## src/rtl/image_reader_if.sv

```systemverilog
`default_nettype none
// ============================================================================
// Module   : image_reader_if
// Purpose  : Memory-map read bus plus pixel valid/ready stream for image_reader.
// Revision : 1.0
// ============================================================================
interface image_reader_if;
  logic [31:0] address;
  logic        wboolean;
  logic [31:0] rdata;
  logic [7:0]  pixel;
  logic        pixel_valid;
  logic        pixel_ready;

  modport master (
    output address,
    output wboolean,
    input  rdata,
    output pixel,
    output pixel_valid,
    input  pixel_ready
  );

  modport slave (
    input  address,
    input  wboolean,
    output rdata,
    input  pixel,
    input  pixel_valid,
    output pixel_ready
  );
endinterface
`default_nettype wire

```

## src/rtl/image_reader.sv

```systemverilog
`default_nettype none
// ============================================================================
// Module   : image_reader
// Purpose  : Reads NUM_WORDS words from BASE_ADDR and streams rdata[7:0] as pixels.
// Revision : 1.0
// ============================================================================
module image_reader #(
  parameter logic [31:0] BASE_ADDR = 32'd0,
  parameter int unsigned NUM_WORDS = 57600
) (
  input  wire            clk,
  input  wire            rst,
  input  wire            start,
  output logic           busy,
  output logic           done,
  image_reader_if.master bus
);

  localparam int unsigned          c_IDX_W    = (NUM_WORDS > 1) ? $clog2(NUM_WORDS) : 1;
  localparam logic [c_IDX_W-1:0]   c_LAST_IDX = c_IDX_W'(NUM_WORDS - 1);

  typedef enum logic [2:0] {
    S_IDLE    = 3'd0,
    S_ISSUE   = 3'd1,
    S_CAPTURE = 3'd2,
    S_OUT     = 3'd3,
    S_DONE    = 3'd4
  } state_t;

  state_t             r_state;
  state_t             w_next;
  logic [c_IDX_W-1:0] r_index;
  logic [7:0]         r_pixel;
  logic               w_active;

  always_ff @(posedge clk or negedge rst) begin
    if (!rst) begin
      r_state <= S_IDLE;
      r_index <= '0;
      r_pixel <= 8'h00;
    end else begin
      r_state <= w_next;
      case (r_state)
        S_IDLE:    if (start) r_index <= '0;
        S_CAPTURE: r_pixel <= bus.rdata[7:0];
        S_OUT:     if (bus.pixel_ready && (r_index != c_LAST_IDX)) r_index <= r_index + 1'b1;
        default:   ;
      endcase
    end
  end

  always_comb begin
    w_next = r_state;
    case (r_state)
      S_IDLE:    if (start) w_next = S_ISSUE;
      S_ISSUE:   w_next = S_CAPTURE;
      S_CAPTURE: w_next = S_OUT;
      S_OUT: begin
        if (bus.pixel_ready) w_next = (r_index == c_LAST_IDX) ? S_DONE : S_ISSUE;
      end
      S_DONE:    w_next = S_IDLE;
      default:   w_next = S_IDLE;
    endcase
  end

  // Address is held through OUT so a stalled consumer sees no bus activity change.
  assign w_active        = (r_state == S_ISSUE) || (r_state == S_CAPTURE) || (r_state == S_OUT);
  assign bus.address     = w_active ? (BASE_ADDR + 32'(r_index)) : 32'd0;
  assign bus.wboolean    = 1'b0;
  assign bus.pixel       = r_pixel;
  assign bus.pixel_valid = (r_state == S_OUT);
  assign busy            = (r_state != S_IDLE);
  assign done            = (r_state == S_DONE);

endmodule
`default_nettype wire

```

## src/flat_wrapper.sv

```systemverilog
// flat-port wrapper written by rule: the top's interface ports become plain ports
module image_reader_flat 
#(
  parameter logic [31:0] BASE_ADDR = 32'd0,
  parameter int unsigned NUM_WORDS = 57600
)
  (clk, rst, start, busy, done, bus_address, bus_wboolean, bus_rdata, bus_pixel, bus_pixel_valid, bus_pixel_ready);
  image_reader_if bus_i ();
  input  wire clk;
  input  wire rst;
  input  wire start;
  output logic busy;
  output logic done;
  output wire logic [$bits(bus_i.address)-1:0] bus_address;
  output wire logic [$bits(bus_i.wboolean)-1:0] bus_wboolean;
  input wire logic [$bits(bus_i.rdata)-1:0] bus_rdata;
  output wire logic [$bits(bus_i.pixel)-1:0] bus_pixel;
  output wire logic [$bits(bus_i.pixel_valid)-1:0] bus_pixel_valid;
  input wire logic [$bits(bus_i.pixel_ready)-1:0] bus_pixel_ready;
  assign bus_address = bus_i.address;
  assign bus_wboolean = bus_i.wboolean;
  assign bus_i.rdata = bus_rdata;
  assign bus_pixel = bus_i.pixel;
  assign bus_pixel_valid = bus_i.pixel_valid;
  assign bus_i.pixel_ready = bus_pixel_ready;
  image_reader #(.BASE_ADDR(BASE_ADDR), .NUM_WORDS(NUM_WORDS)) u_core (.clk(clk), .rst(rst), .start(start), .busy(busy), .done(done), .bus(bus_i));
endmodule
```

## config.mk

```make
export PLATFORM = asap7
export DESIGN_NAME = image_reader_flat
export DESIGN_NICKNAME = d
export VERILOG_FILES = /design/src/rtl/image_reader_if.sv /design/src/rtl/image_reader.sv /design/src/flat_wrapper.sv
export SDC_FILE = /design/constraint.sdc
export NUM_CORES = 1
export LEC_CHECK = 0
export ABC_AREA = 1
export BUFFER_PORTS_ARGS = -buffer_cell BUFx4_ASAP7_75t_R
export CORE_MARGIN = 1
export CORE_UTILIZATION = 53
export CORNER = TC
export CTS_CLUSTER_SIZE = 10
export DETAILED_ROUTE_END_ITERATION = 7
export PLACE_DENSITY = 0.8
export SLEW_MARGIN = 0
export SYNTH_ARGS = -nofsm -noshare
export SYNTH_HDL_FRONTEND = slang
export SYNTH_SLANG_ARGS = --single-unit
```

## constraint.sdc

```tcl
# times in ps, capacitances in fF
create_clock -name clk -period 335 [get_ports clk]
set_clock_uncertainty 20 [all_clocks]
set_input_delay 50.25 -clock clk [delete_from_list [all_inputs] [get_ports clk]]
set_output_delay 50.25 -clock clk [all_outputs]
set_load 2 [all_outputs]
```

==> summary.txt, run 1 <==
Status: finished clean
Critical Path Sink Type: output pin
Chip height: 9.96 um
Worst path top cell family by delay: flip-flops
Nets: 390
Placed Area: 39.7 sq um
Crit-path cells: BUFx3, NOR2x2, NAND2x2, INVx8, BUFx4
Cell Rows: 29
Final setup viols: 0
YS warnings: 1
CTS clk-pin slew, worst paths: 52 ps
Gr ovfl total: 0
Post-route clock period utilization: 95.5%
Number of global-route vias before repair: 2277
Min Tclk post-route: 320 ps
Pre-antenna DRT Iters: 2
Max FO, Critical Path: 8
# DRC: 0
XOR/XNOR Fraction of Synth Area: 2.87%
FFs w/ async S/R, synth: 100%
Worst EP required: 265 ps
P&R area growth vs syn: 22.9%
Critical path arrival: 250 ps
Seq/Total Area, Yosys: 30.5%
Via/cell ratio: 5.72
Dpl hpwl: 474 um
Largest net degree at the start of global routing: 28
Clock Latency Late Sink: 54 ps
TritonCTS clock tree: done
Hold Vio Cnt, Final: 0
Post-synthesis cell count: 270
Post-synthesis simple-gate area fraction: 44.9%
IO Port Bufs: 38
Top Ports: 80
Crit path buffers/inverters: 3
Via count: 2349
Root Buffer: BUFx2
Placed Cells: 393
Slew @ Worst Pin: 135 ps
H-tree depth: 1
Finished Core Util: 66.8%
Top cells by count, synth: NAND2x1, NOR2x1, INVx1
Initial core utilization: 54.3%
Clock sinks: 27
CTS Buffer Depth: 2
Flops & latches, synth: 27
Design area: 41.2 sq um
Global-route wire length before repair: 1000 um
GPL Wtd Cong: 0.555
1st-iter DRT viols: 55
Synth top area share: 30.5%
Main flop type after synthesis: DFFASRHQNx1
Post-route ant nets: 0
Pwr dens: 12200 nW/um^2
Die area: 99.1 sq um
Slowest stage cell on the critical path: DFFASRHQNx1
Antenna diodes: 0
Worst setup path category: flip-flop to output pin
Adder-cell share of the synthesized area: 0%
Most numerous cell in the Yosys netlist: NAND2x1
Die Width: 9.96 um
CTS buffer count: 3
Final std cells w/o fill: 411
Avg WL per Cell: 1.49 um
Critical path startpoint category: flip-flop
Largest family of logic cells by synthesized area: simple AND/OR/NAND/NOR gates
Cell taking the most area after synthesis: DFFASRHQNx1
Compound-cell area share of the yosys netlist: 10.3%
Layout cell share with drive strength beyond 1: 32.9%
Dominant cells by area after synthesis: DFFASRHQNx1, NAND2x1, NOR2x1, NAND2x2, BUFx2
Setup TNS: 0 ps
GR Util All Layers: 7.82%
Final wirelength: 613 um
Max_cap viols: 0
Unrepaired setup endpoints after global routing: no
Synthesized area: 33.5 sq um
Rel. slew slack: 57.9%
Maximum VDD drop: 4.68 mV
Largest stage delay on the critical path: 78 ps
Placeable Area: 61.7 sq um
Lkg Pwr: 32.8 nW
Syn_area_per_cell: 0.124 sq um
Min-delay worst type: input port to flip-flop
Max Clk Rate: 3.13 GHz
Number of library cell types mapped by synthesis: 25
Pins Over Slew Limit: 0
-- per-stage QoR --
stage               hold WS (ps)  power (W)  setup slack (ps)
global placement            45.8   0.000445              12.9
finish                      12.0   0.000502              15.0
global route                7.84   0.000522              4.13
floorplan                   9.09   0.000388              10.5
detailed placement          45.9   0.000448              12.4
CTS                         11.0   0.000498              6.59
-- repair_timing --
item,4_1_cts,5_1_grt
endpoints found under the setup margin,17,19
hold endpoints to repair,35,0
setup buffers,2,2
hold buffers,10,0
pin swaps,0,0
gates resized for setup,0,2
-- power breakdown --
part           switching [W]  internal, W   total, W
sequential         0.0000215     0.000106   0.000128
clock              0.0000328    0.0000117  0.0000445
combinational       0.000192     0.000137   0.000330
-- cell families after synthesis --
group / Yosys count
AOI/OAI and AO/OA: 32
xor gates and xnor gates: 6
buffers and inverters: 61
DFF: 27
other: 2
and+or+nand+nor: 142
-- worst paths after layout --
| kind | startpoint | to | slack, ps | depth (start not counted) |
|---|---|---|---|---|
| setup / recovery | u_core.r_state[0] | bus_pixel_valid | 15 | 5 |
| min in group asynchronous | rst | u_core.bus.pixel[6] | 25 | 3 |
| hold / removal | bus_rdata[3] | u_core.bus.pixel[3] | 12 | 3 |
| max in group asynchronous | rst | u_core.r_index[12] | 241 | 3 |
| hold reg to reg | u_core.bus.pixel[1] | u_core.bus.pixel[1] | 48 | 2 |
| setup reg to reg | u_core.r_index[9] | u_core.r_index[12] | 16 | 8 |
-- state kept, by name, summed over array words and instances (netlist names) --
| name | flops |
|---|---|
| u_core.bus.pixel | 8 |
| u_core.r_index | 16 |
| u_core.r_state | 3 |
-- cells in the final DEF, fill, tap and decap left out, types with 11 or more instances in the layout --
cell / Yosys / final
TIELOx1: 1 / 17
NOR2x1: 36 / 36
OAI21x1: 12 / 12
TIEHIx1: 1 / 27
NAND2x1: 41 / 41
NAND2x2: 19 / 19
INVx1: 35 / 35
BUFx3: 0 / 13
BUFx4: 0 / 38
DFFASRHQNx1: 27 / 27
AND3x1: 18 / 18
OA21x2: 11 / 11
BUFx2: 23 / 13
-- routing by layer --
layer / global-route usage, % / wire [um] / vias up
M1: - / - / 935
M2: 16.3 / 214 / 1254
M3: 16.9 / 319 / 114
M4: 1.78 / 44 / 46
M5: 2.85 / 35 / 0
M6: 0 / 0 / 0
M7: 0 / 0 / -
-- tightest hold or removal path, stage by stage --
cell and delay [ps]:
BUFx2 15, BUFx4 24, OA21x2 23
-- layout make-up --
class                           count  area (sq um)
Clock buffer                        3         0.219
Clock inverter                      1         0.117
Fill cell                         366          20.5
Inverter                           36          1.68
Multi-Input combinational cell    180          19.5
Sequential cell                    27          10.2
Tap cell                           58          1.69
Tie cell                           44          1.92
Timing Repair Buffer               62          5.89
Note: power is estimated with default switching activity, not from simulation.
==> inputs of run 2 (changes only) <==
--- a/config.mk
+++ b/config.mk
@@ -5,14 +5,14 @@
 export SDC_FILE = /design/constraint.sdc
 export NUM_CORES = 1
 export LEC_CHECK = 0
-export ABC_AREA = 1
+export ABC_CLOCK_PERIOD_IN_PS = 335
 export BUFFER_PORTS_ARGS = -buffer_cell BUFx4_ASAP7_75t_R
 export CORE_MARGIN = 1
-export CORE_UTILIZATION = 53
+export CORE_UTILIZATION = 50
 export CORNER = TC
 export CTS_CLUSTER_SIZE = 10
 export DETAILED_ROUTE_END_ITERATION = 7
-export PLACE_DENSITY = 0.8
+export PLACE_DENSITY = 0.79
 export SLEW_MARGIN = 0
 export SYNTH_ARGS = -nofsm -noshare
 export SYNTH_HDL_FRONTEND = slang
==> run 2 against run 1 <==
Critical path depth is the same. Clock-buffer cell count is the same. Sequential share of layout area grew 4.7 points. Area after synthesis shrank 22%. First-iteration DRC count shrank 40%. Non-clock buffer count grew 10. Sequential cell count is the same. Critical path type is now flip-flop to flip-flop. Hold slack lost 5.0 ps.
==> summary.txt, run 2 <==
Synth top area share: 39.0% (+8.4 points)
Design area: 34.7 sq um (-16%)
Switching share of power: 42.1% (-7.0 points)
Commonest cells after routing, fill and taps aside: BUFx4, NOR2x1, DFFASRHQNx1, TIEHIx1, INVx1
Commonest non-fill, non-tap cell in the layout: BUFx4
Slew @ Worst Pin: 138 ps (+3.22 ps)
TritonCTS clock tree: done
Rel. slew slack: 56.9% (-1.0 points)
Maximum VDD drop: 2.45 mV (-48%)
Min Tclk post-route: 329 ps (+9.29 ps)
Fill count: 285 (-22%)
Pins Over Slew Limit: 0 (unchanged)
Layout cell share with drive strength beyond 1: 34.4% (+1.6 points)
XOR/XNOR Fraction of Synth Area: 0% (-2.9 points)
Clock sinks: 27 (unchanged)
Most numerous cell in the Yosys netlist: NOR2x1
H-tree depth: 1 (unchanged)
Critical path startpoint category: flip-flop
Min-delay worst type: input port to flip-flop
Post-route clock period utilization: 98.3% (+2.8 points)
Pre-antenna DRT Iters: 4 (+2)
Setup TNS: 0 ps (unchanged)
Seq/Total Area, Yosys: 39.0% (+8.4 points)
Number of library cell types mapped by synthesis: 28 (+12%)
CP startpoint: u_core.r_index[7]
GR Util All Layers: 7.93% (+0.11 points)
Chip height: 9.25 um (-7.1%)
# DRC: 0 (unchanged)
Combinational power share: 60.5% (-5.1 points)
YS warnings: 1 (unchanged)
Gr ovfl total: 0 (unchanged)
Syn_area_per_cell: 0.125 sq um (+0.69%)
PnR worst setup slack: 5.72 ps (-9.29 ps)
CTS buffer count: 3 (unchanged)
Max FO, Critical Path: 8 (unchanged)
Top Ports: 80 (unchanged)
Via/cell ratio: 5.89 (+3.0%)
Worst slack at placement: 12.4 ps (-0.00360 ps)
Max Clk Rate: 3.04 GHz (-2.8%)
IO Port Bufs: 38 (unchanged)
Reg area: 10.2 sq um (unchanged)
Clock network fraction of total power: 9.6% (+0.7 points)
Wire length on M4: 48 um (+9.1%)
Cell Rows: 26 (-10%)
Die area: 85.5 sq um (-14%)
Lkg Pwr: 28.7 nW (-13%)
Status: finished clean
Post-synthesis cell count: 210 (-22%)
Synthesized area: 26.3 sq um (-22%)
Nets: 336 (-14%)
Seq pwr share: 30.0% (+4.5 points)
Final wirelength: 543 um (-11%)
Internal power: 0.000252 W (-1.5%)
Register with the most flip-flops: u_core.r_index
Dominant cells by area after synthesis: DFFASRHQNx1, NOR2x1, BUFx2, AO21x1, INVx1
Dpl hpwl: 406 um (-14%)
Root Buffer: BUFx2
Placeable Area: 50.4 sq um (-18%)
Max_cap viols: 0 (unchanged)
Adder-cell share of the synthesized area: 0% (unchanged)
Flops & latches, synth: 27 (unchanged)
Clock Latency Late Sink: 53 ps (about the same)
Critical Path Sink Type: flip-flop
Max FFs per register: 16 (unchanged)
Cell taking the most area after synthesis: DFFASRHQNx1
Antenna diodes: 0 (unchanged)
Worst setup path category: flip-flop to flip-flop
Avg WL per Cell: 1.55 um (+3.7%)
CTS clk-pin slew, worst paths: 48 ps (-4 ps)
Post-route ant nets: 0 (unchanged)
Worst EP required: 352 ps (+88 ps)
Critical path arrival: 347 ps (+97 ps)
Largest net degree at the start of global routing: 28 (unchanged)
1st-iter DRT viols: 33 (-40%)
Sw power: 0.000183 W (-26%)
Final setup viols: 0 (unchanged)
Post-synthesis simple-gate area fraction: 30.8% (-14 points)
Main flop type after synthesis: DFFASRHQNx1
P&R area growth vs syn: 32.0%
M2 WL: 187 um (-13%)
Hold Path Origin: bus_pixel_ready
Hold Vio Cnt, Final: 0 (unchanged)
Initial core utilization: 52.1% (-2.2 points)
Compound-cell area share of the yosys netlist: 17.5% (+7.2 points)
FF-to-FF Start: u_core.r_index[7]
Top cells by count, synth: NOR2x1, BUFx2, DFFASRHQNx1
FFs w/ async S/R, synth: 100% (unchanged)
Via count: 2066 (-12%)
CTS Buffer Depth: 2 (unchanged)
Global-route wire length before repair: 890 um (-11%)
GPL Wtd Cong: 0.517 (-6.8%)
Unrepaired setup endpoints after global routing: yes
M3 WL: 275 um (-14%)
Placed Area: 32.8 sq um (-17%)
Largest family of logic cells by synthesized area: simple AND/OR/NAND/NOR gates
Pwr dens: 12500 nW/um^2 (+2.8%)
Area of the multi-input gates: 12.8 sq um (-34%)
Number of global-route vias before repair: 1942 (-15%)
Die Width: 9.25 um (-7.1%)
[run 2: changes by cell type after synthesis, moves of 8 or more]
| cell | change |
|---|---|
| AO21x1 | +8 |
| NAND2x2 | -18 |
| INVx1 | -11 |
| OR3x1 | +8 |
| NAND3x1 | -10 |
| OAI21x1 | -11 |
| AND3x1 | -9 |
| OA211x2 | +8 |
| NAND2x1 | -31 |
[run 2: power by group through the flow]
| stage | logic [W] | registers [W] | clock network, W |
|---|---|---|---|
| floorplan | 0.000170 | 0.000140 | 0 |
| global placement | 0.000247 | 0.000133 | 0 |
| detailed placement | 0.000249 | 0.000134 | 0 |
| CTS | 0.000257 | 0.000130 | 0.0000419 |
| global route | 0.000274 | 0.000132 | 0.0000446 |
| finish | 0.000263 | 0.000130 | 0.0000416 |
[run 2: area by class of cell]
| type | instances | share of cell area, % |
|---|---|---|
| Multi-Input combinational cell | 128 | 36.8 |
| Sequential cell | 27 | 29.5 |
| Timing Repair Buffer | 72 | 19.8 |
| Tie cell | 44 | 5.55 |
| Tap cell | 52 | 4.37 |
| Inverter | 24 | 3.03 |
| Clock buffer | 3 | 0.631 |
| Clock inverter | 1 | 0.252 |
[run 2: cell families (layout without fill, tap and decap cells)]
kind of cell	count (synthesis)	in the layout
buffers and inverters	53	100
DFF	27	27
and+or+nand+nor	88	88
other	2	44
AOI/OAI and AO/OA	40	40
[run 2: critical path, stage by stage, from the launching register on]
cell and delay [ps]:
DFFASRHQNx1 71, OR5x1 57, OR2x6 32, OR5x2 65, NAND2x2 30, AO221x1 37
[run 2: stage by stage]
stage          cells  power (W)  hold slack, ps  util, %
4_1_cts          347   0.000429            6.02     67.8
3_5_place_dp     330   0.000383            44.9     65.2
3_3_place_gp     330   0.000380            44.9     65.2
2_1_floorplan    252   0.000310            9.09        -
5_1_grt          351   0.000450            5.45     68.8
6_report         351   0.000434            7.04     68.8
[run 2: metal layers]
metal  vias up  GRT usage (%)  share of wire [%]
M7           -              0                  0
M6           0              0                  0
M5           0           2.96                5.7
M4          38           1.98                8.8
M3         136           15.9                 51
M2        1074           18.0                 34
M1         818              -                  -
[run 2: path summary, 6_finish.rpt]
path / end / slack [ps] / cells after the start
min in group asynchronous: u_core.bus.pixel[4] / 25 / 3
max reg2reg: u_core.r_index[13] / 6 / 5
max in group asynchronous: u_core.r_index[7] / 239 / 3
max: u_core.r_index[13] / 6 / 5
min: u_core.r_state[1] / 7 / 3
min reg2reg: u_core.r_index[2] / 51 / 2
[run 2: timing repair]
item,in CTS,in global routing
resized for setup,1,2
pin swaps,0,2
hold buffers,10,0
setup buffers,3,4
hold endpoints to repair,35,0
endpoints found under the setup margin,13,17
==> inputs of run 3 (changes only) <==
--- a/config.mk
+++ b/config.mk
@@ -6,13 +6,15 @@
 export NUM_CORES = 1
 export LEC_CHECK = 0
 export ABC_CLOCK_PERIOD_IN_PS = 335
-export BUFFER_PORTS_ARGS = -buffer_cell BUFx4_ASAP7_75t_R
+export BUFFER_PORTS_ARGS = -buffer_cell BUFx2_ASAP7_75t_R
 export CORE_MARGIN = 1
-export CORE_UTILIZATION = 50
+export CORE_UTILIZATION = 52
 export CORNER = TC
+export CTS_BUF_LIST = BUFx2_ASAP7_75t_R BUFx4_ASAP7_75t_R BUFx8_ASAP7_75t_R
 export CTS_CLUSTER_SIZE = 10
 export DETAILED_ROUTE_END_ITERATION = 7
-export PLACE_DENSITY = 0.79
+export HOLD_SLACK_MARGIN = 15.0
+export PLACE_DENSITY = 0.82
 export SLEW_MARGIN = 0
 export SYNTH_ARGS = -nofsm -noshare
 export SYNTH_HDL_FRONTEND = slang
==> run 3 against run 2 <==
Hold slack improved by 11 ps. Routed wire length is 7.0% higher. Sequential cell count is the same. Maximum frequency hardly changed. Critical path type unchanged. Critical endpoint is now u_core.r_index[10]. Largest cell class unchanged.
==> summary.txt, run 3 (synthesized netlist as in run 2, its figures left out) <==
Status: finished clean
IO Port Bufs: 38 (unchanged)
Max_cap viols: 0 (unchanged)
Lkg Pwr: 26.1 nW (-8.9%)
Final setup viols: 0 (unchanged)
Rel. slew slack: 56.9% (about the same)
Nets: 344 (+2.4%)
Critical path arrival: 347 ps (about the same)
Max Clk Rate: 3.04 GHz (about the same)
Placeable Area: 49.7 sq um (-1.5%)
Crit-path cells: OR5x1, OR2x6, OR5x2, NAND2x2, AO221x1
Critical path startpoint category: flip-flop
Min Tclk post-route: 329 ps (-0.245 ps)
Chip height: 9.11 um (-1.5%)
Post-route ant nets: 0 (unchanged)
M2 WL: 188 um (+0.53%)
Layout cell share with drive strength beyond 1: 35.5% (+1.1 points)
Slew @ Worst Pin: 138 ps (+0.139 ps)
P&R area growth vs syn: 29.2%
CTS buffer count: 3 (unchanged)
CTS Buffer Depth: 2 (unchanged)
Placed Cells: 330 (unchanged)
Worst path top cell family by delay: simple AND/OR/NAND/NOR gates
Register with the most flip-flops: u_core.r_index
Cell Rows: 26 (unchanged)
# DRC: 0 (unchanged)
Avg WL per Cell: 1.62 um (+4.6%)
Worst EP required: 353 ps (about the same)
Die area: 83.0 sq um (-3.0%)
Via/cell ratio: 6.16 (+4.6%)
Gr ovfl total: 0 (unchanged)
Initial core utilization: 52.9% (+0.80 points)
GRT M2 Usage: 17.4% (-0.62 points)
Crit path buffers/inverters: 0 (unchanged)
Slowest stage cell on the critical path: DFFASRHQNx1
Top Ports: 80 (unchanged)
1st-iter DRT viols: 38 (+15%)
Final std cells w/o fill: 359 (+2.3%)
Root Buffer: BUFx2
Antenna diodes: 0 (unchanged)
Commonest non-fill, non-tap cell in the layout: BUFx2
Final wirelength: 581 um (+7.0%)
Global-route wire length before repair: 894 um (+0.45%)
TritonCTS clock tree: done
Hold Vio Cnt, Final: 0 (unchanged)
CTS clk-pin slew, worst paths: 49 ps (about the same)
Busiest grt layer: M3
Min-delay worst type: input port to flip-flop
Via count: 2211 (+7.0%)
Commonest cells after routing, fill and taps aside: BUFx2, NOR2x1, DFFASRHQNx1, TIEHIx1, INVx1
Dpl hpwl: 401 um (-1.5%)
Clock Latency Late Sink: 54 ps (about the same)
GPL Wtd Cong: 0.529 (+2.3%)
Clock sinks: 27 (unchanged)
Largest stage delay on the critical path: 73 ps (+2 ps)
Reg2reg setup slack: 6 ps (about the same)
Number of global-route vias before repair: 2044 (+5.3%)
Max FFs per register: 16 (unchanged)
Max FO, Critical Path: 8 (unchanged)
Critical Path Sink Type: flip-flop
GR Util All Layers: 8.61% (+0.68 points)
Largest net degree at the start of global routing: 28 (unchanged)
Wire length on M4: 60 um (+25%)
Pre-antenna DRT Iters: 2 (-2)
Pwr dens: 12100 nW/um^2 (-3.1%)
Pins Over Slew Limit: 0 (unchanged)
Post-route clock period utilization: 98.2% (about the same)
Worst setup path category: flip-flop to flip-flop
M3 WL: 299 um (+8.7%)
H-tree depth: 1 (unchanged)
Setup TNS: 0 ps (unchanged)
Die Width: 9.11 um (-1.5%)
GR Layer Usage M4: 2.31% (+0.33 points)
M3 usage: 19.0% (+3.1 points)
Maximum VDD drop: 2.66 mV (+8.4%)
==> run 3: worst min-delay path, cell delays in order <==
cell and delay [ps]:
BUFx2 13, BUFx2 21, AND2x2 22, NOR2x1 8
==> run 3: timing repair <==
action | 4_1_cts | 5_1_grt
resized for setup | 1 | 2
setup endpoints to repair | 16 | 20
endpoints found under the hold margin | 37 | 0
cloned | 0 | 0
setup buffers | 1 | 4
hold buffers | 20 | 0
==> run 3: cell type report <==
type,count,area (sq um)
Clock inverter,1,0.0875
Inverter,24,1.05
Timing Repair Buffer,80,6.21
Tap cell,52,1.52
Sequential cell,27,10.2
Clock buffer,3,0.219
Tie cell,44,1.92
Fill cell,272,15.7
Multi-Input combinational cell,128,12.7
==> run 3: worst paths after layout <==
check / end / start / depth (start not counted)
worst max-delay path: u_core.r_index[10] / u_core.r_index[6] / 5
worst min-delay path: u_core.r_state[1] / bus_pixel_ready / 4
worst max register to register: u_core.r_index[10] / u_core.r_index[6] / 5
worst min register to register: u_core.r_index[1] / u_core.r_index[1] / 2
max in group asynchronous: u_core.r_state[2] / rst / 3
min in group asynchronous: u_core.r_index[2] / rst / 3
==> run 3: power by group <==
| part | internal, W | switching [W] |
|---|---|---|
| Clock | 0.0000109 | 0.0000313 |
| Combinational | 0.000103 | 0.000135 |
| Sequential | 0.000113 | 0.0000182 |
| Total | 0.000227 | 0.000185 |
==> run 3: per-layer routing <==
metal / share of wire, % / vias up
M1: - / 834
M3: 51 / 146
M4: 10 / 42
M6: 0 / 0
M5: 5.7 / 0
M7: 0 / -
M2: 32 / 1189
==> run 3: through the flow <==
stage | setup slack (ps) | hold WS, ps | utilization (%) | total power [W] | instance area (sq um)
3_3_place_gp | 13.7 | 52.9 | 63.8 | 0.000361 | 31.7
6_report | 5.97 | 18.5 | 68.4 | 0.000412 | 33.9
5_1_grt | -0.0675 | 19.0 | 68.4 | 0.000426 | 33.9
4_1_cts | 2.82 | 19.0 | 67.6 | 0.000409 | 33.6
2_1_floorplan | -6.17 | 9.09 | - | 0.000310 | 28.1
3_5_place_dp | 10.1 | 53.8 | 63.8 | 0.000365 | 31.7
